==> src/rtl/alu_share_if.sv <==
// alu_share_if: requester, result and shared-ALU signals of the ALU sharing arbiter.
interface alu_share_if #(parameter int WIDTH = 16, parameter int OPW = 3);
    logic             req0, req1;
    logic [OPW-1:0]   op0, op1;
    logic [WIDTH-1:0] a0, a1, b0, b1, imm0, imm1;
    logic             src0, src1;
    logic             ack0, ack1;
    logic [WIDTH-1:0] result0, result1;
    logic             lt0, lt1;
    logic [WIDTH-1:0] alu_a, alu_b, alu_imm;
    logic             alu_src;
    logic [OPW-1:0]   alu_op;
    logic [WIDTH-1:0] alu_out;
    logic             alu_lt;
    logic             busy;
    logic [15:0]      op_count;

    modport slave (
        input  req0, req1, op0, op1, a0, a1, b0, b1, imm0, imm1, src0, src1, alu_out, alu_lt,
        output ack0, ack1, result0, result1, lt0, lt1, alu_a, alu_b, alu_imm, alu_src, alu_op,
               busy, op_count
    );

    modport master (
        output req0, req1, op0, op1, a0, a1, b0, b1, imm0, imm1, src0, src1, alu_out, alu_lt,
        input  ack0, ack1, result0, result1, lt0, lt1, alu_a, alu_b, alu_imm, alu_src, alu_op,
               busy, op_count
    );
endinterface

==> src/rtl/alu_share_arbiter.sv <==
// alu_share_arbiter: round-robin sharing of one combinational ALU between two requesters,
// with a one-entry issue register and registered per-requester results.
module alu_share_arbiter #(
    parameter int WIDTH = 16,
    parameter int OPW   = 3
) (
    input logic       clk,
    input logic       reset_n,
    alu_share_if.slave bus
);
    logic [1:0]       rst_sync;
    logic             rst_i_n;
    logic             el0, el1, cap, sel;
    logic             rr, pend0, pend1, iss_valid, iss_own, ack0, ack1;
    logic             done0, done1;
    logic [WIDTH-1:0] iss_a, iss_b, iss_imm, res0, res1;
    logic [OPW-1:0]   iss_op;
    logic             iss_src, lt0, lt1;
    logic [15:0]      cnt;

    // Reset asserts immediately but releases on a clock edge.
    always_ff @(posedge clk or negedge reset_n)
        if (!reset_n) rst_sync <= 2'b00;
        else          rst_sync <= {rst_sync[0], 1'b1};

    assign rst_i_n = rst_sync[1];

    // A requester sitting in its ack cycle is not yet allowed back in.
    assign el0   = bus.req0 & ~pend0 & ~ack0;
    assign el1   = bus.req1 & ~pend1 & ~ack1;
    assign cap   = el0 | el1;
    assign sel   = (el0 & el1) ? rr : el1;
    assign done0 = iss_valid & ~iss_own;
    assign done1 = iss_valid & iss_own;

    always_ff @(posedge clk or negedge rst_i_n) begin
        if (!rst_i_n) begin
            rr        <= 1'b0;
            pend0     <= 1'b0;
            pend1     <= 1'b0;
            iss_valid <= 1'b0;
            iss_own   <= 1'b0;
            iss_a     <= '0;
            iss_b     <= '0;
            iss_imm   <= '0;
            iss_op    <= '0;
            iss_src   <= 1'b0;
            ack0      <= 1'b0;
            ack1      <= 1'b0;
            res0      <= '0;
            res1      <= '0;
            lt0       <= 1'b0;
            lt1       <= 1'b0;
            cnt       <= '0;
        end else begin
            iss_valid <= cap;
            ack0      <= done0;
            ack1      <= done1;
            pend0     <= (pend0 & ~done0) | (cap & ~sel);
            pend1     <= (pend1 & ~done1) | (cap & sel);
            if (cap) begin
                rr      <= ~sel;
                iss_own <= sel;
                iss_a   <= sel ? bus.a1 : bus.a0;
                iss_b   <= sel ? bus.b1 : bus.b0;
                iss_imm <= sel ? bus.imm1 : bus.imm0;
                iss_op  <= sel ? bus.op1 : bus.op0;
                iss_src <= sel ? bus.src1 : bus.src0;
            end
            if (iss_valid) cnt <= cnt + 16'd1;
            if (done0) begin
                res0 <= bus.alu_out;
                lt0  <= bus.alu_lt;
            end
            if (done1) begin
                res1 <= bus.alu_out;
                lt1  <= bus.alu_lt;
            end
        end
    end

    assign bus.ack0     = ack0;
    assign bus.ack1     = ack1;
    assign bus.result0  = res0;
    assign bus.result1  = res1;
    assign bus.lt0      = lt0;
    assign bus.lt1      = lt1;
    assign bus.alu_a    = iss_a;
    assign bus.alu_b    = iss_b;
    assign bus.alu_imm  = iss_imm;
    assign bus.alu_src  = iss_src;
    assign bus.alu_op   = iss_op;
    assign bus.busy     = iss_valid;
    assign bus.op_count = cnt;
endmodule

==> src/flat_wrapper.sv <==
// flat-port wrapper written by rule: the top's interface ports become plain ports
module alu_share_arbiter_flat 
#(
    parameter int WIDTH = 16,
    parameter int OPW   = 3
)
  (clk, reset_n, bus_req0, bus_req1, bus_op0, bus_op1, bus_a0, bus_a1, bus_b0, bus_b1, bus_imm0, bus_imm1, bus_src0, bus_src1, bus_alu_out, bus_alu_lt, bus_ack0, bus_ack1, bus_result0, bus_result1, bus_lt0, bus_lt1, bus_alu_a, bus_alu_b, bus_alu_imm, bus_alu_src, bus_alu_op, bus_busy, bus_op_count);
  alu_share_if #(.WIDTH(WIDTH), .OPW(OPW)) bus_i ();
  input logic clk;
  input logic reset_n;
  input wire logic [$bits(bus_i.req0)-1:0] bus_req0;
  input wire logic [$bits(bus_i.req1)-1:0] bus_req1;
  input wire logic [$bits(bus_i.op0)-1:0] bus_op0;
  input wire logic [$bits(bus_i.op1)-1:0] bus_op1;
  input wire logic [$bits(bus_i.a0)-1:0] bus_a0;
  input wire logic [$bits(bus_i.a1)-1:0] bus_a1;
  input wire logic [$bits(bus_i.b0)-1:0] bus_b0;
  input wire logic [$bits(bus_i.b1)-1:0] bus_b1;
  input wire logic [$bits(bus_i.imm0)-1:0] bus_imm0;
  input wire logic [$bits(bus_i.imm1)-1:0] bus_imm1;
  input wire logic [$bits(bus_i.src0)-1:0] bus_src0;
  input wire logic [$bits(bus_i.src1)-1:0] bus_src1;
  input wire logic [$bits(bus_i.alu_out)-1:0] bus_alu_out;
  input wire logic [$bits(bus_i.alu_lt)-1:0] bus_alu_lt;
  output wire logic [$bits(bus_i.ack0)-1:0] bus_ack0;
  output wire logic [$bits(bus_i.ack1)-1:0] bus_ack1;
  output wire logic [$bits(bus_i.result0)-1:0] bus_result0;
  output wire logic [$bits(bus_i.result1)-1:0] bus_result1;
  output wire logic [$bits(bus_i.lt0)-1:0] bus_lt0;
  output wire logic [$bits(bus_i.lt1)-1:0] bus_lt1;
  output wire logic [$bits(bus_i.alu_a)-1:0] bus_alu_a;
  output wire logic [$bits(bus_i.alu_b)-1:0] bus_alu_b;
  output wire logic [$bits(bus_i.alu_imm)-1:0] bus_alu_imm;
  output wire logic [$bits(bus_i.alu_src)-1:0] bus_alu_src;
  output wire logic [$bits(bus_i.alu_op)-1:0] bus_alu_op;
  output wire logic [$bits(bus_i.busy)-1:0] bus_busy;
  output wire logic [$bits(bus_i.op_count)-1:0] bus_op_count;
  assign bus_i.req0 = bus_req0;
  assign bus_i.req1 = bus_req1;
  assign bus_i.op0 = bus_op0;
  assign bus_i.op1 = bus_op1;
  assign bus_i.a0 = bus_a0;
  assign bus_i.a1 = bus_a1;
  assign bus_i.b0 = bus_b0;
  assign bus_i.b1 = bus_b1;
  assign bus_i.imm0 = bus_imm0;
  assign bus_i.imm1 = bus_imm1;
  assign bus_i.src0 = bus_src0;
  assign bus_i.src1 = bus_src1;
  assign bus_i.alu_out = bus_alu_out;
  assign bus_i.alu_lt = bus_alu_lt;
  assign bus_ack0 = bus_i.ack0;
  assign bus_ack1 = bus_i.ack1;
  assign bus_result0 = bus_i.result0;
  assign bus_result1 = bus_i.result1;
  assign bus_lt0 = bus_i.lt0;
  assign bus_lt1 = bus_i.lt1;
  assign bus_alu_a = bus_i.alu_a;
  assign bus_alu_b = bus_i.alu_b;
  assign bus_alu_imm = bus_i.alu_imm;
  assign bus_alu_src = bus_i.alu_src;
  assign bus_alu_op = bus_i.alu_op;
  assign bus_busy = bus_i.busy;
  assign bus_op_count = bus_i.op_count;
  alu_share_arbiter #(.WIDTH(WIDTH), .OPW(OPW)) u_core (.clk(clk), .reset_n(reset_n), .bus(bus_i));
endmodule
==> config.mk <==
export PLATFORM = ihp-sg13g2
export DESIGN_NAME = alu_share_arbiter_flat
export DESIGN_NICKNAME = d
export VERILOG_FILES = /design/src/rtl/alu_share_if.sv /design/src/rtl/alu_share_arbiter.sv /design/src/flat_wrapper.sv
export SDC_FILE = /design/constraint.sdc
export NUM_CORES = 1
export LEC_CHECK = 0
export BUFFER_PORTS_ARGS = -buffer_cell sg13g2_buf_2
export CAP_MARGIN = 10
export CORE_AREA = 22 22 161 164
export DETAILED_ROUTE_END_ITERATION = 16
export DIE_AREA = 0 0 183 186
export PLACE_DENSITY = 0.83
export SKIP_LAST_GASP = 1
export SLEW_MARGIN = 20
export SYNTH_ARGS = -nofsm -noshare
export SYNTH_HDL_FRONTEND = slang
export SYNTH_SLANG_ARGS = --single-unit
==> constraint.sdc <==
create_clock -name clk -period 4.2 [get_ports clk]
set_clock_uncertainty 0.05 [all_clocks]
set_input_delay 0.42 -clock clk [delete_from_list [all_inputs] [get_ports clk]]
set_output_delay 0.42 -clock clk [all_outputs]
set_load 0.01 [all_outputs]
==> ihp-sg13g2_excerpts/config.mk <==
# Excerpt of ihp-sg13g2/config.mk
# The design's config.mk overrides what is set with ?=.
export DONT_USE_CELLS += \
sg13g2_lgcp_1 \
sg13g2_sighold \
sg13g2_slgcp_1 \
sg13g2_dfrbp_2
export CORE_MARGIN ?= 17.5
export PLACE_DENSITY ?= 0.65
export MIN_ROUTING_LAYER    ?= Metal2
export MAX_ROUTING_LAYER    ?= Metal5
==> ihp-sg13g2_excerpts/tech.lef <==
# Excerpt of ihp-sg13g2/lef/sg13g2_tech.lef
LAYER Metal2
  TYPE ROUTING ;
  DIRECTION VERTICAL ;
  PITCH 0.48 ;
  WIDTH 0.20 ;
END Metal2
LAYER Metal3
  TYPE ROUTING ;
  DIRECTION HORIZONTAL ;
  PITCH 0.42 ;
  WIDTH 0.20 ;
END Metal3
LAYER Metal4
  TYPE ROUTING ;
  DIRECTION VERTICAL ;
  PITCH 0.48 ;
  WIDTH 0.20 ;
END Metal4
LAYER Metal5
  TYPE ROUTING ;
  DIRECTION HORIZONTAL ;
  PITCH 0.42 ;
  WIDTH 0.20 ;
END Metal5
# Excerpt of ihp-sg13g2/lef/sg13g2_stdcell.lef
SITE CoreSite
  CLASS CORE ;
  SIZE 0.48 BY 3.78 ;
END CoreSite
==> ihp-sg13g2_excerpts/setRC.tcl <==
# Excerpt of ihp-sg13g2/setRC.tcl
# Resistance in kohm and capacitance in pF, per um of wire. Final timing uses extracted values instead.
set_layer_rc -layer Metal2 -resistance 2.53519E-03 -capacitance 1.69121E-04
set_layer_rc -layer Metal3 -resistance 1.54329E-03 -capacitance 1.82832E-04
set_layer_rc -layer Metal4 -resistance 6.31424E-04 -capacitance 1.66454E-04
set_layer_rc -layer Metal5 -resistance 6.84051E-04 -capacitance 8.57431E-05
set_wire_rc -signal -resistance 2.07259E-03 -capacitance 1.73072E-04
set_wire_rc -clock -resistance 2.48603E-03 -capacitance 1.44812E-04
==> ihp-sg13g2_excerpts/cells.lib <==
/* Parts of the Liberty data used for synthesis and timing (excerpt, values as in the source).
   Cells: for some kinds of gate, the type with the most total area after synthesis of the first
   run. Some cells of the worst setup path after synthesis of the first run are included. Delay
   tables are given for some arcs of that path, cut to the rows and columns near its slews and
   loads. Where several tables fit an arc's edges, the slowest sets its delay; tables that set no
   delay on this path are left out. The other tables are samples, cut to their first index points.
   Everything else is left out. */
/* ihp-sg13g2/lib/sg13g2_stdcell_typ_1p20V_25C.lib */
library (sg13g2_stdcell_typ_1p20V_25C) {
  delay_model : table_lookup;
  capacitive_load_unit (1,pf);
  leakage_power_unit : "1pW";
  time_unit : "1ns";
  voltage_unit : "1V";
  nom_temperature : 25;
  nom_voltage : 1.2;
  operating_conditions (sg13g2_stdcell_typ_1p20V_25C) {
    process : 1;
    temperature : 25;
    voltage : 1.2;
  }
  lu_table_template (TIMING_DELAY_7x7ds1) {
    variable_1 : input_net_transition;
    variable_2 : total_output_net_capacitance;
  }
  power_lut_template (passive_POWER_7x1ds1) {
    variable_1 : input_transition_time;
  }
  cell (sg13g2_a221oi_1) {
    area : 14.5152;
    cell_leakage_power : 157.856;
    pin (Y) {
      direction : "output";
      function : "!((A1*A2)+(B1*B2)+C1)";
      max_capacitance : 0.3;
      timing () {
        related_pin : "A2";
        timing_sense : negative_unate;
        timing_type : combinational;
        when : "(A1 * B1 * !B2 * !C1)";
        cell_rise (TIMING_DELAY_7x7ds1) {
          index_1 ("0.0186, 0.0966");
          index_2 ("0.001, 0.0234");
          values ( \
            "0.118621, 0.318279", \
            "0.148888, 0.349803" \
          );
        }
      }
    }
    pin (A1) {
      direction : "input";
      capacitance : 0.00296655;
    }
    pin (A2) {
      direction : "input";
      capacitance : 0.00300247;
    }
    pin (B1) {
      direction : "input";
      capacitance : 0.00292453;
    }
    pin (B2) {
      direction : "input";
      capacitance : 0.00302059;
    }
    pin (C1) {
      direction : "input";
      capacitance : 0.0028559;
    }
  }
  cell (sg13g2_and2_2) {
    area : 10.8864;
    pin (X) {
      direction : "output";
      function : "(A*B)";
      max_capacitance : 0.6;
      timing () {
        related_pin : "A";
        timing_sense : positive_unate;
        timing_type : combinational;
        cell_fall (TIMING_DELAY_7x7ds1) {
          index_1 ("0.0186, 0.0966, 0.174");
          index_2 ("0.001, 0.0468");
          values ( \
            "0.0697202, 0.133796", \
            "0.107872, 0.173003", \
            "0.134047, 0.201221" \
          );
        }
      }
    }
    pin (A) {
      direction : "input";
      capacitance : 0.00253864;
    }
    pin (B) {
      direction : "input";
      capacitance : 0.00255322;
    }
  }
  cell (sg13g2_buf_16) {
    area : 45.36;
    pin (X) {
      direction : "output";
      function : "A";
      max_capacitance : 4.8;
      timing () {
        related_pin : "A";
        timing_sense : positive_unate;
        timing_type : combinational;
        cell_fall (TIMING_DELAY_7x7ds1) {
          index_1 ("0.0186, 0.0966, 0.174");
          index_2 ("0.001, 0.3744");
          values ( \
            "0.0631229, 0.12956", \
            "0.100157, 0.167888", \
            "0.124746, 0.194519" \
          );
        }
      }
    }
    pin (A) {
      direction : "input";
      capacitance : 0.0170499;
    }
  }
  cell (sg13g2_buf_4) {
    area : 14.5152;
    pin (X) {
      direction : "output";
      function : "A";
      max_capacitance : 1.2;
      timing () {
        related_pin : "A";
        timing_sense : positive_unate;
        timing_type : combinational;
        cell_fall (TIMING_DELAY_7x7ds1) {
          index_1 ("0.0186, 0.0966");
          index_2 ("0.001, 0.0936");
          values ( \
            "0.0624446, 0.126646", \
            "0.0998451, 0.165055" \
          );
        }
      }
    }
    pin (A) {
      direction : "input";
      capacitance : 0.00370215;
    }
  }
  cell (sg13g2_dfrbpq_1) {
    area : 48.9888;
    cell_leakage_power : 510.516;
    pin (Q) {
      direction : "output";
      function : "IQ";
      max_capacitance : 0.3;
    }
    pin (CLK) {
      direction : "input";
      capacitance : 0.00276968;
      internal_power () {
        rise_power (passive_POWER_7x1ds1) {
          index_1 ("0.0186, 0.0966, 0.174");
          values ( \
            "0.0110468, 0.0106605, 0.0106869" \
          );
        }
      }
    }
    pin (D) {
      direction : "input";
      capacitance : 0.00141962;
    }
    pin (RESET_B) {
      direction : "input";
      capacitance : 0.00508666;
    }
    ff (IQ,IQN) {
      clear : "RESET_B'";
      clocked_on : "CLK";
      next_state : "D";
    }
  }
  cell (sg13g2_inv_1) {
    area : 5.4432;
    cell_leakage_power : 63.0032;
    pin (Y) {
      direction : "output";
      function : "!(A)";
      max_capacitance : 0.3;
    }
    pin (A) {
      direction : "input";
      capacitance : 0.00286745;
    }
  }
  cell (sg13g2_mux2_1) {
    area : 18.144;
    cell_leakage_power : 246.339;
    pin (X) {
      direction : "output";
      function : "(!S*A0)+(S*A1)";
      max_capacitance : 0.3;
    }
    pin (A0) {
      direction : "input";
      capacitance : 0.00278055;
    }
    pin (A1) {
      direction : "input";
      capacitance : 0.00288461;
    }
    pin (S) {
      direction : "input";
      capacitance : 0.00505031;
    }
  }
  cell (sg13g2_nand2b_1) {
    area : 9.072;
    pin (Y) {
      direction : "output";
      function : "!(!A_N*B)";
      max_capacitance : 0.3;
      timing () {
        related_pin : "B";
        timing_sense : negative_unate;
        timing_type : combinational;
        cell_fall (TIMING_DELAY_7x7ds1) {
          index_1 ("0.0186, 0.0966, 0.174");
          index_2 ("0.001, 0.0234");
          values ( \
            "0.0378554, 0.132506", \
            "0.0611691, 0.167966", \
            "0.0754259, 0.198831" \
          );
        }
      }
    }
    pin (A_N) {
      direction : "input";
      capacitance : 0.00224218;
    }
    pin (B) {
      direction : "input";
      capacitance : 0.00302537;
    }
  }
  cell (sg13g2_or2_1) {
    area : 9.072;
    pin (X) {
      direction : "output";
      function : "(A+B)";
      max_capacitance : 0.3;
      timing () {
        related_pin : "B";
        timing_sense : positive_unate;
        timing_type : combinational;
        cell_fall (TIMING_DELAY_7x7ds1) {
          index_1 ("0.0186, 0.0966");
          index_2 ("0.001, 0.0234");
          values ( \
            "0.0860163, 0.150795", \
            "0.117977, 0.183621" \
          );
        }
      }
    }
    pin (A) {
      direction : "input";
      capacitance : 0.00246875;
    }
    pin (B) {
      direction : "input";
      capacitance : 0.00229712;
    }
  }
}
# [Cells and area after synthesis of the first run, for the excerpt's cell types]
[synth_cell_usage] lib_cell="dfrbpq_1" n=111 total_area_um2=5437.8
[synth_cell_usage] lib_cell="a221oi_1" n=52 total_area_um2=754.8
[synth_cell_usage] lib_cell="mux2_1" n=34 total_area_um2=616.9
[synth_cell_usage] lib_cell="inv_1" n=109 total_area_um2=593.3
[synth_cell_usage] lib_cell="buf_16" n=6 total_area_um2=272.2
[synth_cell_usage] lib_cell="nand2b_1" n=3 total_area_um2=27.2
[synth_cell_usage] lib_cell="or2_1" n=2 total_area_um2=18.1
[synth_cell_usage] lib_cell="buf_4" n=1 total_area_um2=14.5
[synth_cell_usage] lib_cell="and2_2" n=1 total_area_um2=10.9
[synth_cell_usage] lib_cell="types not in the excerpt (17)" n=122 total_area_um2=1181.2
[synth_cell_usage] lib_cell="all cells" n=441 total_area_um2=8926.8

# [Worst setup path after synthesis of the first run, arc by arc]
# Ideal clock, no wire load.
[synth_launch] path_type="in2reg" input_arrival_ns=0.4200
[synth_path_arcs] lib_cell="nand2b_1" pins="B to Y" edge_in_out="rise to fall" input_transition_ns=0.0000 fanout=2 load_pF=0.0051 arc_delay_ns=0.0490
[synth_path_arcs] lib_cell="or2_1" pins="B to X" edge_in_out="fall to fall" input_transition_ns=0.0452 fanout=1 load_pF=0.0036 arc_delay_ns=0.1043
[synth_path_arcs] lib_cell="buf_4" pins="A to X" edge_in_out="fall to fall" input_transition_ns=0.0300 fanout=10 load_pF=0.0259 arc_delay_ns=0.0852
[synth_path_arcs] lib_cell="and2_2" pins="A to X" edge_in_out="fall to fall" input_transition_ns=0.0348 fanout=1 load_pF=0.0168 arc_delay_ns=0.0998
[synth_path_arcs] lib_cell="buf_16" pins="A to X" edge_in_out="fall to fall" input_transition_ns=0.0418 fanout=8 load_pF=0.0927 arc_delay_ns=0.0905
[synth_path_arcs] lib_cell="buf_16" pins="A to X" edge_in_out="fall to fall" input_transition_ns=0.0338 fanout=10 load_pF=0.0295 arc_delay_ns=0.0754
[synth_path_arcs] lib_cell="a221oi_1" pins="A2 to Y" edge_in_out="fall to rise" input_transition_ns=0.0220 fanout=1 load_pF=0.0014 arc_delay_ns=0.1236
[synth_path_end] arrival_ns=1.0478 required_ns=4.0123 path_slack_ns=2.9645

==> results of run 1 <==
-- worst paths after layout --
| check | slack, ns | cells after the start | endpoint | start |
|---|---|---|---|---|
| worst max-delay path | 2.29 | 11 | u_core.bus.alu_a[4] | u_core.bus.ack1 |
| worst min-delay path | 0.15 | 0 | u_core.rst_sync[1] | u_core.rst_sync[0] |
| worst max register to register | 2.29 | 11 | u_core.bus.alu_a[4] | u_core.bus.ack1 |
| worst min register to register | 0.15 | 0 | u_core.rst_sync[1] | u_core.rst_sync[0] |
| max in group asynchronous | 2.91 | 4 | u_core.bus.result1[7] | u_core.rst_sync[1] |
| min in group asynchronous | 0.25 | 1 | u_core.rst_sync[0] | reset_n |
-- state kept, by name, summed over array words and instances (netlist names), 2 cells and up --
name	flops
u_core.bus.alu_a	16
u_core.bus.alu_b	16
u_core.bus.alu_imm	16
u_core.bus.alu_op	3
u_core.bus.op_count	16
u_core.bus.result0	16
u_core.bus.result1	16
u_core.rst_sync	2
-- stage by stage --
stage | hold WS, ns | total power (W) | instances | setup WS (ns)
2_1_floorplan | 0.1336 | 0.002942 | 441 | 1.930
3_5_place_dp | 0.1391 | 0.003410 | 694 | 2.053
5_1_grt | 0.1509 | 0.004447 | 712 | 2.180
3_3_place_gp | 0.1366 | 0.003352 | 694 | 2.171
6_report | 0.1456 | 0.004246 | 712 | 2.289
4_1_cts | 0.1474 | 0.004284 | 712 | 2.335
-- power groups by stage --
stage	Sequential, W	Combinational (W)	Clock [W]
5_1_grt	0.00227	0.00127	0.000914
6_report	0.00223	0.00116	0.000859
4_1_cts	0.00223	0.00117	0.000877
3_5_place_dp	0.00224	0.00117	0
3_3_place_gp	0.00222	0.00113	0
2_1_floorplan	0.00231	0.000632	0
-- cell usage in the layout (no fill, tap or decap), drive strengths merged, types with 2 or more instances in the layout --
cell    instances
nor2            7
inv           110
dfrbpq        111
and2            2
nand2b          3
buf           298
a221oi         52
xnor2          11
or2             2
nor3           55
nand4           4
nand2           5
mux2           34
nand3           6
a21o            3
xor2            5
-- layer usage --
| layer | global-route usage (%) | share of wire, % | vias up |
|---|---|---|---|
| Metal1 | - | - | 2118 |
| Metal2 | 22.56 | 54 | 1936 |
| Metal3 | 12.86 | 43 | 131 |
| Metal4 | 0.1491 | 3.4 | 0 |
| Metal5 | 0 | 0 | - |
-- layout make-up --
type                    instances  share of cell area [%]
tie cells                       1                 0.06213
clock inverters                 1                 0.04660
inverters                     109                   5.079
multi-input cells             192                   20.83
clock buffers                  17                   6.415
repair buffers                281                   21.02
flip-flops and latches        111                   46.55
-- worst reg2reg max path: cells and delay by family, from the launching register on --
family / cells / stage delay [ns]
buffers and inverters: 7 / 1.18
and+or+nand+nor: 3 / 0.24
AOI/OAI and AO/OA: 1 / 0.11
DFF: 1 / 0.18
-- Yosys cell counts --
cell type | number | area share [%]
sg13g2_a21o_1 | 3 | 0.43
sg13g2_a221oi_1 | 52 | 8.5
sg13g2_and2_1 | 1 | 0.10
sg13g2_and2_2 | 1 | 0.12
sg13g2_buf_1 | 12 | 0.98
sg13g2_buf_16 | 6 | 3.0
sg13g2_buf_2 | 9 | 0.91
sg13g2_buf_4 | 1 | 0.16
sg13g2_dfrbpq_1 | 111 | 61
sg13g2_inv_1 | 109 | 6.6
sg13g2_mux2_1 | 34 | 6.9
sg13g2_nand2_1 | 5 | 0.41
sg13g2_nand2b_1 | 3 | 0.30
sg13g2_nand3_1 | 6 | 0.61
sg13g2_nand4_1 | 4 | 0.49
sg13g2_nor2_1 | 6 | 0.49
sg13g2_nor2_2 | 1 | 0.12
sg13g2_nor2b_1 | 1 | 0.10
sg13g2_nor3_1 | 54 | 5.5
sg13g2_nor3_2 | 1 | 0.18
sg13g2_o21ai_1 | 1 | 0.10
sg13g2_or2_1 | 2 | 0.20
sg13g2_or3_1 | 1 | 0.14
sg13g2_tiehi | 1 | 0.081
sg13g2_xnor2_1 | 11 | 1.8
sg13g2_xor2_1 | 5 | 0.81
-- logic make-up after synthesis --
group	share of synthesized area (%)
DFF	60.91
xor gates and xnor gates	2.602
other	0.08130
buffers and inverters	11.75
muxes	6.911
AOI/OAI and AO/OA	8.984
and+or+nand+nor	8.760
==> impl_metrics.sql, run 1 <==
INSERT INTO impl_metrics (metric_group, metric, value, unit) VALUES
('run_status', 'run_status', 'finished, violations left', ''),
('run_status', 'violations', 'max-fanout violations', ''),
('timing', 'max_fanout_violation_count', '1', ''),
('floorplanning', 'initial_core_util', '46.01', '%'),
('floorplanning', 'die_h', '186', 'um'),
('clock_network', 'clk_pin_slew_worst_paths', '0.03', 'ns'),
('placement', 'port_buffers', '229', ''),
('pwr', 'power.clock.fraction', '20.2', '%'),
('routing', 'route.metal4.wl', '742', 'um'),
('critical_path', 'timing.critical_path.cells', 'nand2b_1, or2_1, buf_1, buf_1, buf_1, buf_1, buf_1, buf_1, buf_1, nor3_1, a221oi_1', ''),
('clock_network', 'post_cts.resized_instances', '0', ''),
('global_routing', 'number_of_global_route_vias_before_repair', '4404', ''),
('clock_network', 'cts_root_buffer', 'sg13g2_buf_8', ''),
('synthesis', 'post_synth.cell_area_avg', '20.24', 'sq um'),
('routing', 'detailedRoute.firstIterationViolations', '266', ''),
('routing', 'route.vias.total', '4185', ''),
('clock_network', 'cts_inserted_buffers', '17', ''),
('critical_path', 'critPathRequiredTime', '4.29', 'ns'),
('synthesis', 'post_synth_num_cell_types', '26', ''),
('placement', 'detailed_place.area', '10930', 'sq um'),
('synthesis', 'syn_nets', '566', ''),
('clock_network', 'htree_levels', '4', ''),
('timing', 'max_slew.worst_pin.slew', '0.3897', 'ns'),
('critical_path', 'critPathMaxFanout', '8', ''),
('synthesis', 'netlist_instances', '441', ''),
('clock_network', 'clkSinkCount', '111', ''),
('pwr', 'cellPowerDensity', '363.5', 'nW/um^2'),
('placement', 'place_hpwl', '18260', 'um'),
('global_routing', 'grt_start_max_net_pins', '17', ''),
('global_routing', 'grt_pass1_wl', '32290', 'um'),
('clock_network', 'post_cts_hold_buffer_count', '0', ''),
('routing', 'vias_per_cell', '5.878', ''),
('floorplanning', 'boundary_pins', '230', ''),
('critical_path', 'worstPathBufferInverterCount', '7', ''),
('critical_path', 'cp_slowest_stage_delay', '0.19', 'ns'),
('synthesis', 'netlist_area', '8927', 'sq um'),
('pwr', 'intPower', '0.003199', 'W'),
('floorplanning', 'core.rowCount', '37', ''),
('critical_path', 'cp_data_arrival_time', '2.00', 'ns'),
('cells_and_area', 'seq_area', '5438', 'sq um'),
('synthesis', 'synth_warnings', '1', ''),
('pwr', 'vdd_ir_drop_max', '3.563', 'mV'),
('timing', 'fmax', '523.2', 'MHz'),
('timing', 'setup_viol', '0', ''),
('pwr', 'power_switching', '0.001046', 'W'),
('routing', 'drt.antenna.violating_nets', '0', ''),
('hold_path', 'worst_hold_path_type', 'flop to flop', ''),
('critical_path', 'critPathCaptureType', 'flop', ''),
('cells_and_area', 'stdcell_area', '11680', 'sq um'),
('clock_network', 'cts_max_path_buffers', '2', ''),
('job', 'cap_viol_max_count', '0', ''),
('routing', 'wirelength_metal2', '11680', 'um'),
('global_routing', 'overflow', '0', ''),
('floorplanning', 'dieWidth', '183', 'um'),
('timing', 'fin_tns_setup', '0', 'ns'),
('timing', 'slew_violations', '0', ''),
('pwr', 'swShare', '24.64', '%'),
('cells_and_area', 'finish.net_count', '838', ''),
('cells_and_area', 'drive_above_1_share', '34.97', '%'),
('cells_and_area', 'finalCoreUtilization', '60.21', '%'),
('timing', 'rsz0062_at_grt', 'no', ''),
('placement', 'gp_congestion', '0.6338', ''),
('clock_network', 'worst_skew_pair.late_latency', '0.29', 'ns'),
('timing', 'min_period_over_period', '45.51', '%'),
('critical_path', 'top_cell_by_count_worst_path', 'sg13g2_buf_1', ''),
('cells_and_area', 'num_antenna_cells', '0', ''),
('routing', 'number_of_search_and_repair_iterations_in_the_first_detailed_routing_pass', '4', ''),
('cells_and_area', 'multi_input_area', '2433', 'sq um'),
('global_routing', 'antenna_found_initial', '0', ''),
('floorplanning', 'fp.dieArea', '34040', 'sq um'),
('routing', 'wl_metal3', '9373', 'um');
Note: power is estimated with default switching activity, not from simulation.
==> run 2: changes to the inputs <==
- ABC_AREA: default -> 1
- CORE_AREA: 22 22 161 164 -> 22 22 164 167
- DIE_AREA: 0 0 183 186 -> 0 0 186 189
- PLACE_DENSITY: 0.83 -> 0.81
- clock period: 4.2 -> 1.71 ns (I/O delays scaled with it)
==> run 2 against run 1 <==
Net effect:
- the flow still finishes with violations (max-fanout violations)
- sequential share of layout area decreased by 1.7 points
- first-iteration DRC count unchanged
- power increased by 150%
- critical path type unchanged
==> impl_metrics.sql, run 2 <==
INSERT INTO impl_metrics (metric_group, metric, value, unit) VALUES
('run_status', 'run_status', 'finished, violations left', ''),
('run_status', 'violations', 'max-fanout violations', ''),
('global_routing', 'global_route.usage.total', '8.411', '%'),
('timing', 'max_slew.worst_pin.slew', '0.2888', 'ns'),
('placement', 'gp_congestion', '0.6014', ''),
('pwr', 'vdd_ir_drop_max', '31.69', 'mV'),
('timing', 'period_minus_slack', '1.542', 'ns'),
('cells_and_area', 'nFillCells', '1072', ''),
('cells_and_area', 'drive_above_1_share', '31.29', '%'),
('timing', 'max_fanout_violation_count', '1', ''),
('timing', 'finalHoldViolations', '0', ''),
('global_routing', 'grt_pass1_wl', '32750', 'um'),
('clock_network', 'clkSinkCount', '111', ''),
('synthesis', 'synth_seq_cells', '111', ''),
('clock_network', 'cts_root_buffer', 'sg13g2_buf_8', ''),
('job', 'cap_viol_max_count', '0', ''),
('timing', 'slew_violations', '0', ''),
('synthesis', 'synth_top_area_cell', 'sg13g2_dfrbpq_1', ''),
('synthesis', 'most_repeated_cell_in_the_gate_level_netlist_after_synthesis', 'sg13g2_nand2_1', ''),
('synthesis', 'netlist_instances', '492', ''),
('timing', 'relSlewSlack', '88.48', '%'),
('routing', 'route.vias.total', '4240', ''),
('clock_network', 'htree_levels', '4', ''),
('synthesis', 'post_synth.cell_area_avg', '17.20', 'sq um'),
('clock_network', 'clock_tree_from_tritoncts', 'built', ''),
('hold_path', 'worst_hold_path_type', 'input pin to flop', ''),
('routing', 'vias_per_cell', '5.202', ''),
('placement', 'port_buffers', '229', ''),
('synthesis', 'yosys-top-cells-count', 'sg13g2_nand2_1, sg13g2_dfrbpq_1, sg13g2_nand3_1, sg13g2_inv_1, sg13g2_nor2_1', ''),
('cells_and_area', 'stdcell_area', '12120', 'sq um'),
('routing', 'drt.antenna.violating_nets', '0', ''),
('floorplanning', 'well_tap_count', '0', ''),
('synthesis', 'synth-seq-area-share', '64.26', '%'),
('cells_and_area', 'commonest_non_fill_non_tap_cell_in_the_layout', 'sg13g2_buf_2', ''),
('floorplanning', 'core_region_area', '20340', 'sq um'),
('floorplanning', 'initial_core_util', '41.61', '%'),
('routing', 'drt_drc_violations_left', '0', ''),
('critical_path', 'setup.worst_path.start_class', 'flop', ''),
('pwr', 'power.clock.fraction', '21.3', '%'),
('clock_network', 'post_cts_hold_buffer_count', '22', ''),
('pwr', 'intPower', '0.007839', 'W'),
('pwr', 'pwr-share-comb', '26.8', '%'),
('pwr', 'pwr-share-seq', '51.9', '%'),
('floorplanning', 'die_h', '189', 'um'),
('cells_and_area', 'num_antenna_cells', '0', ''),
('cells_and_area', 'multi_input_area', '2653', 'sq um'),
('clock_network', 'worst_skew_pair.late_latency', '0.29', 'ns'),
('synthesis', 'synth_area_leaders', 'sg13g2_dfrbpq_1, sg13g2_nand2_1, sg13g2_nand3_1, sg13g2_o21ai_1, sg13g2_inv_1', ''),
('routing', 'drt-total-wl', '22170', 'um'),
('global_routing', 'antenna_found_initial', '0', ''),
('synthesis', 'syn_nets', '617', ''),
('synthesis', 'synth_warnings', '1', ''),
('critical_path', 'critPathCaptureType', 'flop', ''),
('floorplanning', 'fp.dieArea', '35150', 'sq um'),
('synthesis', 'post_synth_num_cell_types', '21', ''),
('synthesis', 'synthFlopType', 'sg13g2_dfrbpq_1', ''),
('timing', 'fmax', '648.3', 'MHz'),
('clock_network', 'total_setup_buffers_inserted_after_cts', '0', ''),
('timing', 'setup_viol', '0', ''),
('placement', 'detailed_place.area', '10850', 'sq um'),
('critical_path', 'worst_path_max_delay_cell', 'sg13g2_dfrbpq_1', ''),
('critical_path', 'cp_data_arrival_time', '1.67', 'ns'),
('global_routing', 'grt_start_max_net_pins', '17', ''),
('pwr', 'swShare', '25.70', '%'),
('cells_and_area', 'layout-area-overhead-vs-synth', '43.20', '%'),
('routing', 'detailedRoute.firstIterationViolations', '266', ''),
('cells_and_area', 'most_frequent_cells_in_the_layout', 'sg13g2_buf_2, sg13g2_nand2_1, sg13g2_dfrbpq_1', ''),
('floorplanning', 'boundary_pins', '230', ''),
('clock_network', 'cts_max_path_buffers', '2', ''),
('floorplanning', 'dieWidth', '186', 'um'),
('timing', 'min_period_over_period', '90.20', '%'),
('critical_path', 'cp_slowest_stage_delay', '0.22', 'ns'),
('synthesis', 'synth.top_cell.area_share', '64.26', '%'),
('pwr', 'cellLeakagePower', '602.2', 'nW'),
('pwr', 'power_switching', '0.002711', 'W'),
('cells_and_area', 'seq_area', '5440', 'sq um'),
('critical_path', 'critPathRequiredTime', '1.83', 'ns'),
('critical_path', 'critPathMaxFanout', '4', ''),
('timing', 'fin_tns_setup', '0', 'ns'),
('clock_network', 'post_cts.resized_instances', '0', ''),
('critical_path', 'timing.critical_path.cells', 'nand3_1, nor3_2, nand4_1, nor3_2, nand3_1, nor3_2, nor2b_1, nor2_1', ''),
('clock_network', 'cts_inserted_buffers', '17', ''),
('timing', 'rsz0062_at_grt', 'no', ''),
('clock_network', 'clk_pin_slew_worst_paths', '0.03', 'ns'),
('routing', 'detail_route.wl_per_cell', '27.21', 'um'),
('synthesis', 'netlist_area', '8462', 'sq um'),
('cells_and_area', 'finish.net_count', '927', ''),
('pwr', 'cellPowerDensity', '870.7', 'nW/um^2'),
('global_routing', 'overflow', '0', ''),
('placement', 'place_hpwl', '17980', 'um'),
('critical_path', 'worst-setup-path-type', 'flop to flop', ''),
('critical_path', 'top_cell_by_count_worst_path', 'sg13g2_nor3_2', ''),
('routing', 'number_of_search_and_repair_iterations_in_the_first_detailed_routing_pass', '4', ''),
('hold_path', 'holdPathStages', '3', ''),
('floorplanning', 'core.rowCount', '38', ''),
('critical_path', 'ff_to_ff_path_depth', '8', ''),
('global_routing', 'number_of_global_route_vias_before_repair', '4473', '');
-- run 2: logic make-up after synthesis --
group                     synth area share, %
buffers and inverters                   4.310
xor gates and xnor gates                1.544
DFF                                     64.26
other                                 0.08576
AOI/OAI and AO/OA                       5.166
and+or+nand+nor                         24.64
-- run 2: metal layers --
metal,global-route usage (%),up-vias,wire length [um]
Metal5,0,-,0
Metal2,21.34,1873,11810
Metal4,0,0,469
Metal3,13.15,71,9891
Metal1,-,2296,-
-- run 2: path summary, 6_finish.rpt --
kind	from	endpoint	slack (ns)
worst max-delay path	u_core.bus.op_count[0]	u_core.bus.op_count[15]	0.17
worst min-delay path	bus_b0[8]	u_core.bus.alu_b[8]	0.01
worst max register to register	u_core.bus.op_count[0]	u_core.bus.op_count[15]	0.17
worst min register to register	u_core.rst_sync[0]	u_core.rst_sync[1]	0.15
max in group asynchronous	u_core.rst_sync[1]	u_core.bus.alu_b[11]	0.77
min in group asynchronous	u_core.rst_sync[1]	u_core.bus.alu_a[0]	0.30
-- run 2: final cells by class --
type                       instances  area share (%)
clock buffer                      31           7.022
tie                                1         0.05989
timing repair buffer             315           24.52
inverter                          35           1.572
sequential                       111           44.89
multi-input combinational        321           21.89
clock inverter                     1         0.04492
-- run 2: metrics by stage --
step                hold slack [ns]  utilization [%]  instances  power, W  worst slack (ns)
floorplan                    0.1336                -        492  0.006770            0.2967
global placement             0.1371            53.36        758  0.008234            0.2840
detailed placement           0.1402            53.36        758  0.008324            0.2064
CTS                       0.0004170            59.34        812   0.01064            0.1832
global route              0.0006851            59.58        815   0.01112           0.02978
finish                      0.01011            59.58        815   0.01055            0.1675
-- run 2: power by group through the flow --
stage | sequential [W] | clock (W) | combinational [W]
global route | 0.00556 | 0.00239 | 0.00317
global placement | 0.00547 | 0 | 0.00276
floorplan | 0.00568 | 0 | 0.00109
finish | 0.00548 | 0.00225 | 0.00283
detailed placement | 0.00550 | 0 | 0.00283
CTS | 0.00548 | 0.00230 | 0.00287
-- run 2: worst max-delay path: cells and delay by family (launching register included) --
kind | cells | cell delay (ns)
flip-flops | 1 | 0.22
AND/OR/NAND/NOR | 8 | 1.15
==> run 3: changes to the inputs <==
- CELL_PAD_IN_SITES_DETAIL_PLACEMENT: default -> 2
- CELL_PAD_IN_SITES_GLOBAL_PLACEMENT: default -> 2
- CORE_AREA: 22 22 164 167 -> 22 22 201 204
- DIE_AREA: 0 0 186 189 -> 0 0 223 226
- PLACE_DENSITY: 0.81 -> 0.82
==> run 3 against run 2 <==
Net effect:
- die area up 43%
- critical path depth is 1 higher
- sequential share of layout area shrank 1.6 points
- first-iteration DRC count decreased by 41%
- final area rose by 3.7%
- hold slack better by 0.0032 ns
- critical path type unchanged
- largest power group unchanged
- global-route usage is 1.0 points lower
- the flow still finishes with violations (max-fanout violations)
==> impl_metrics.sql, run 3 (synthesized netlist as in run 2, its figures left out) <==
INSERT INTO impl_metrics (metric_group, metric, value, unit) VALUES
('timing', 'period_minus_slack', '1.567', 'ns'),
('floorplanning', 'well_tap_count', '0', ''),
('global_routing', 'overflow', '0', ''),
('critical_path', 'cp_data_arrival_time', '1.70', 'ns'),
('timing', 'max_slew.worst_pin.slew', '0.2751', 'ns'),
('routing', 'vias_per_cell', '5.332', ''),
('global_routing', 'antenna_found_initial', '0', ''),
('timing', 'slew_violations', '0', ''),
('pwr', 'vdd_ir_drop_max', '11.97', 'mV'),
('clock_network', 'cts_max_path_buffers', '2', ''),
('placement', 'detailed_place.area', '10800', 'sq um'),
('routing', 'number_of_search_and_repair_iterations_in_the_first_detailed_routing_pass', '4', ''),
('critical_path', 'worstPathBufferInverterCount', '4', ''),
('placement', 'gp_congestion', '0.5635', ''),
('pwr', 'cellPowerDensity', '856.6', 'nW/um^2'),
('cells_and_area', 'stdcell_area', '12560', 'sq um'),
('clock_network', 'clk_pin_slew_worst_paths', '0.03', 'ns'),
('clock_network', 'cts_root_buffer', 'sg13g2_buf_8', ''),
('clock_network', 'worst_skew_pair.late_latency', '0.30', 'ns'),
('pwr', 'cellLeakagePower', '1269', 'nW'),
('cells_and_area', 'layout-area-overhead-vs-synth', '48.46', '%'),
('critical_path', 'worstSetupEndpoint', 'u_core.bus.alu_imm[1]', ''),
('critical_path', 'family_with_the_most_delay_on_the_worst_path', 'buffers and inverters', ''),
('critical_path', 'worst_path_max_delay_cell', 'sg13g2_dlygate4sd3_1', ''),
('routing', 'detail_route.wl_per_cell', '33.36', 'um'),
('timing', 'rsz0062_at_grt', 'yes', ''),
('cells_and_area', 'post_layout_nonfiller_instances', '843', ''),
('routing', 'route.vias.total', '4495', ''),
('critical_path', 'crit_start', 'u_core.pend0', ''),
('clock_network', 'clkSinkCount', '111', ''),
('floorplanning', 'dieWidth', '223', 'um'),
('placement', 'dp.cells', '754', ''),
('timing', 'fin_tns_setup', '0', 'ns'),
('routing', 'drt.antenna.violating_nets', '0', ''),
('routing', 'wl_metal3', '12140', 'um'),
('timing', 'fmax', '638.0', 'MHz'),
('critical_path', 'r2r_start', 'u_core.pend0', ''),
('critical_path', 'ff2ff_setup_slack', '0.14', 'ns'),
('critical_path', 'worst-setup-path-type', 'flop to flop', ''),
('run_status', 'violations', 'max-fanout violations', ''),
('floorplanning', 'boundary_pins', '230', ''),
('critical_path', 'critPathCaptureType', 'flop', ''),
('timing', 'min_period_over_period', '91.66', '%'),
('routing', 'wirelength_metal2', '15830', 'um'),
('critical_path', 'total_stage_count_of_the_critical_path', '9', ''),
('critical_path', 'timing.critical_path.cells', 'inv_1, nand3b_1, nand2b_1, nor2b_1, buf_2, buf_1, nand2_1, nand3_1, dlygate4sd3_1', ''),
('job', 'cap_viol_max_count', '0', ''),
('critical_path', 'setup.worst_path.start_class', 'flop', ''),
('floorplanning', 'die_h', '226', 'um'),
('critical_path', 'critPathMaxFanout', '8', ''),
('cells_and_area', 'most_frequent_cells_in_the_layout', 'sg13g2_buf_2, sg13g2_nand2_1, sg13g2_dfrbpq_1', ''),
('clock_network', 'htree_levels', '4', ''),
('timing', 'relSlewSlack', '89.03', '%'),
('run_status', 'run_status', 'finished, violations left', ''),
('critical_path', 'ff_to_ff_path_depth', '9', ''),
('timing', 'max_fanout_violation_count', '1', ''),
('global_routing', 'grt_start_max_net_pins', '17', ''),
('clock_network', 'clock_tree_from_tritoncts', 'built', ''),
('critical_path', 'cp_slowest_stage_delay', '0.41', 'ns'),
('cells_and_area', 'commonest_non_fill_non_tap_cell_in_the_layout', 'sg13g2_buf_2', ''),
('clock_network', 'cts_inserted_buffers', '17', ''),
('placement', 'port_buffers', '229', ''),
('floorplanning', 'core_region_area', '31720', 'sq um'),
('floorplanning', 'initial_core_util', '26.68', '%'),
('placement', 'preCtsSetupSlack', '-0.02047', 'ns'),
('cells_and_area', 'drive_above_1_share', '30.72', '%'),
('placement', 'place_hpwl', '21500', 'um'),
('routing', 'detailedRoute.firstIterationViolations', '157', ''),
('routing', 'drt_drc_violations_left', '0', ''),
('global_routing', 'number_of_global_route_vias_before_repair', '4965', ''),
('critical_path', 'worst_r2r_endpoint', 'u_core.bus.alu_imm[1]', ''),
('global_routing', 'grt_pass1_wl', '40410', 'um'),
('routing', 'route.metal4.wl', '149', 'um'),
('floorplanning', 'fp.dieArea', '50400', 'sq um'),
('hold_path', 'worst_hold_path_type', 'input pin to flop', ''),
('timing', 'fin_ws', '0.1427', 'ns'),
('global_routing', 'global_route.usage.total', '7.362', '%'),
('floorplanning', 'core.rowCount', '47', ''),
('cells_and_area', 'num_antenna_cells', '0', ''),
('timing', 'worst_case_hold_slack', '0.01332', 'ns'),
('routing', 'drt-total-wl', '28130', 'um'),
('cells_and_area', 'finish.net_count', '955', ''),
('timing', 'finalHoldViolations', '0', ''),
('routing', 'topRoutingLayerUsed', 'Metal4', ''),
('timing', 'setup_viol', '0', ''),
('critical_path', 'critPathRequiredTime', '1.84', 'ns');
run 3: cell types whose count changed in the layout (fill, tap and decap cells not counted), sizes merged:
cell,change
dlygate4sd3,+29
buf,-1
run 3: final cells by class:
cell class	count	area, sq um
clock buffers	31	851.0
clock inverters	1	5.443
fillers	2133	19160
inverters	35	190.5
multi-input cells	321	2653
flip-flops and latches	111	5440
tie cells	1	7.258
repair buffers	343	3417
run 3: worst min-delay path by stage:
stage	from	to	slack, ns	depth (start not counted)
floorplan	u_core.rst_sync[0]	u_core.rst_sync[1]	0.13	0
global placement	u_core.rst_sync[0]	u_core.rst_sync[1]	0.14	0
detailed placement	u_core.rst_sync[0]	u_core.rst_sync[1]	0.14	0
CTS	bus_alu_out[2]	u_core.bus.result0[2]	0.0002	3
global route	bus_op0[0]	u_core.bus.alu_op[0]	-0.006	3
finish	bus_op0[0]	u_core.bus.alu_op[0]	0.01	3
run 3: what timing repair did:
item                       CTS  global route
resized for setup            0             2
cloned                       0             0
pin swaps                    1             1
hold endpoints to repair    44             4
setup endpoints to repair    1             3
hold buffers                50             4
setup buffers                2             1
run 3: metal layers:
metal	vias to the layer above	GRT usage, %
Metal3	33	11.21
Metal1	2353	-
Metal5	-	0
Metal2	2109	19.02
Metal4	0	0.008695
run 3: report_power, final:
group          internal, W  switching, W  total (W)
Sequential         0.00509      0.000406    0.00549
Clock              0.00150      0.000772    0.00227
Combinational      0.00128       0.00172    0.00300
run 3: tightest hold or removal path, cell delays in order:
cell	delay [ns]
sg13g2_buf_2	0.06
sg13g2_inv_1	0.04
sg13g2_o21ai_1	0.06
run 3: stage by stage:
step                      power [W]  utilization (%)
after floorplan            0.006770                -
after global placement     0.008302            34.04
after detailed placement   0.008429            34.04
after CTS                   0.01084            39.36
after global routing        0.01135            39.60
final                       0.01076            39.60
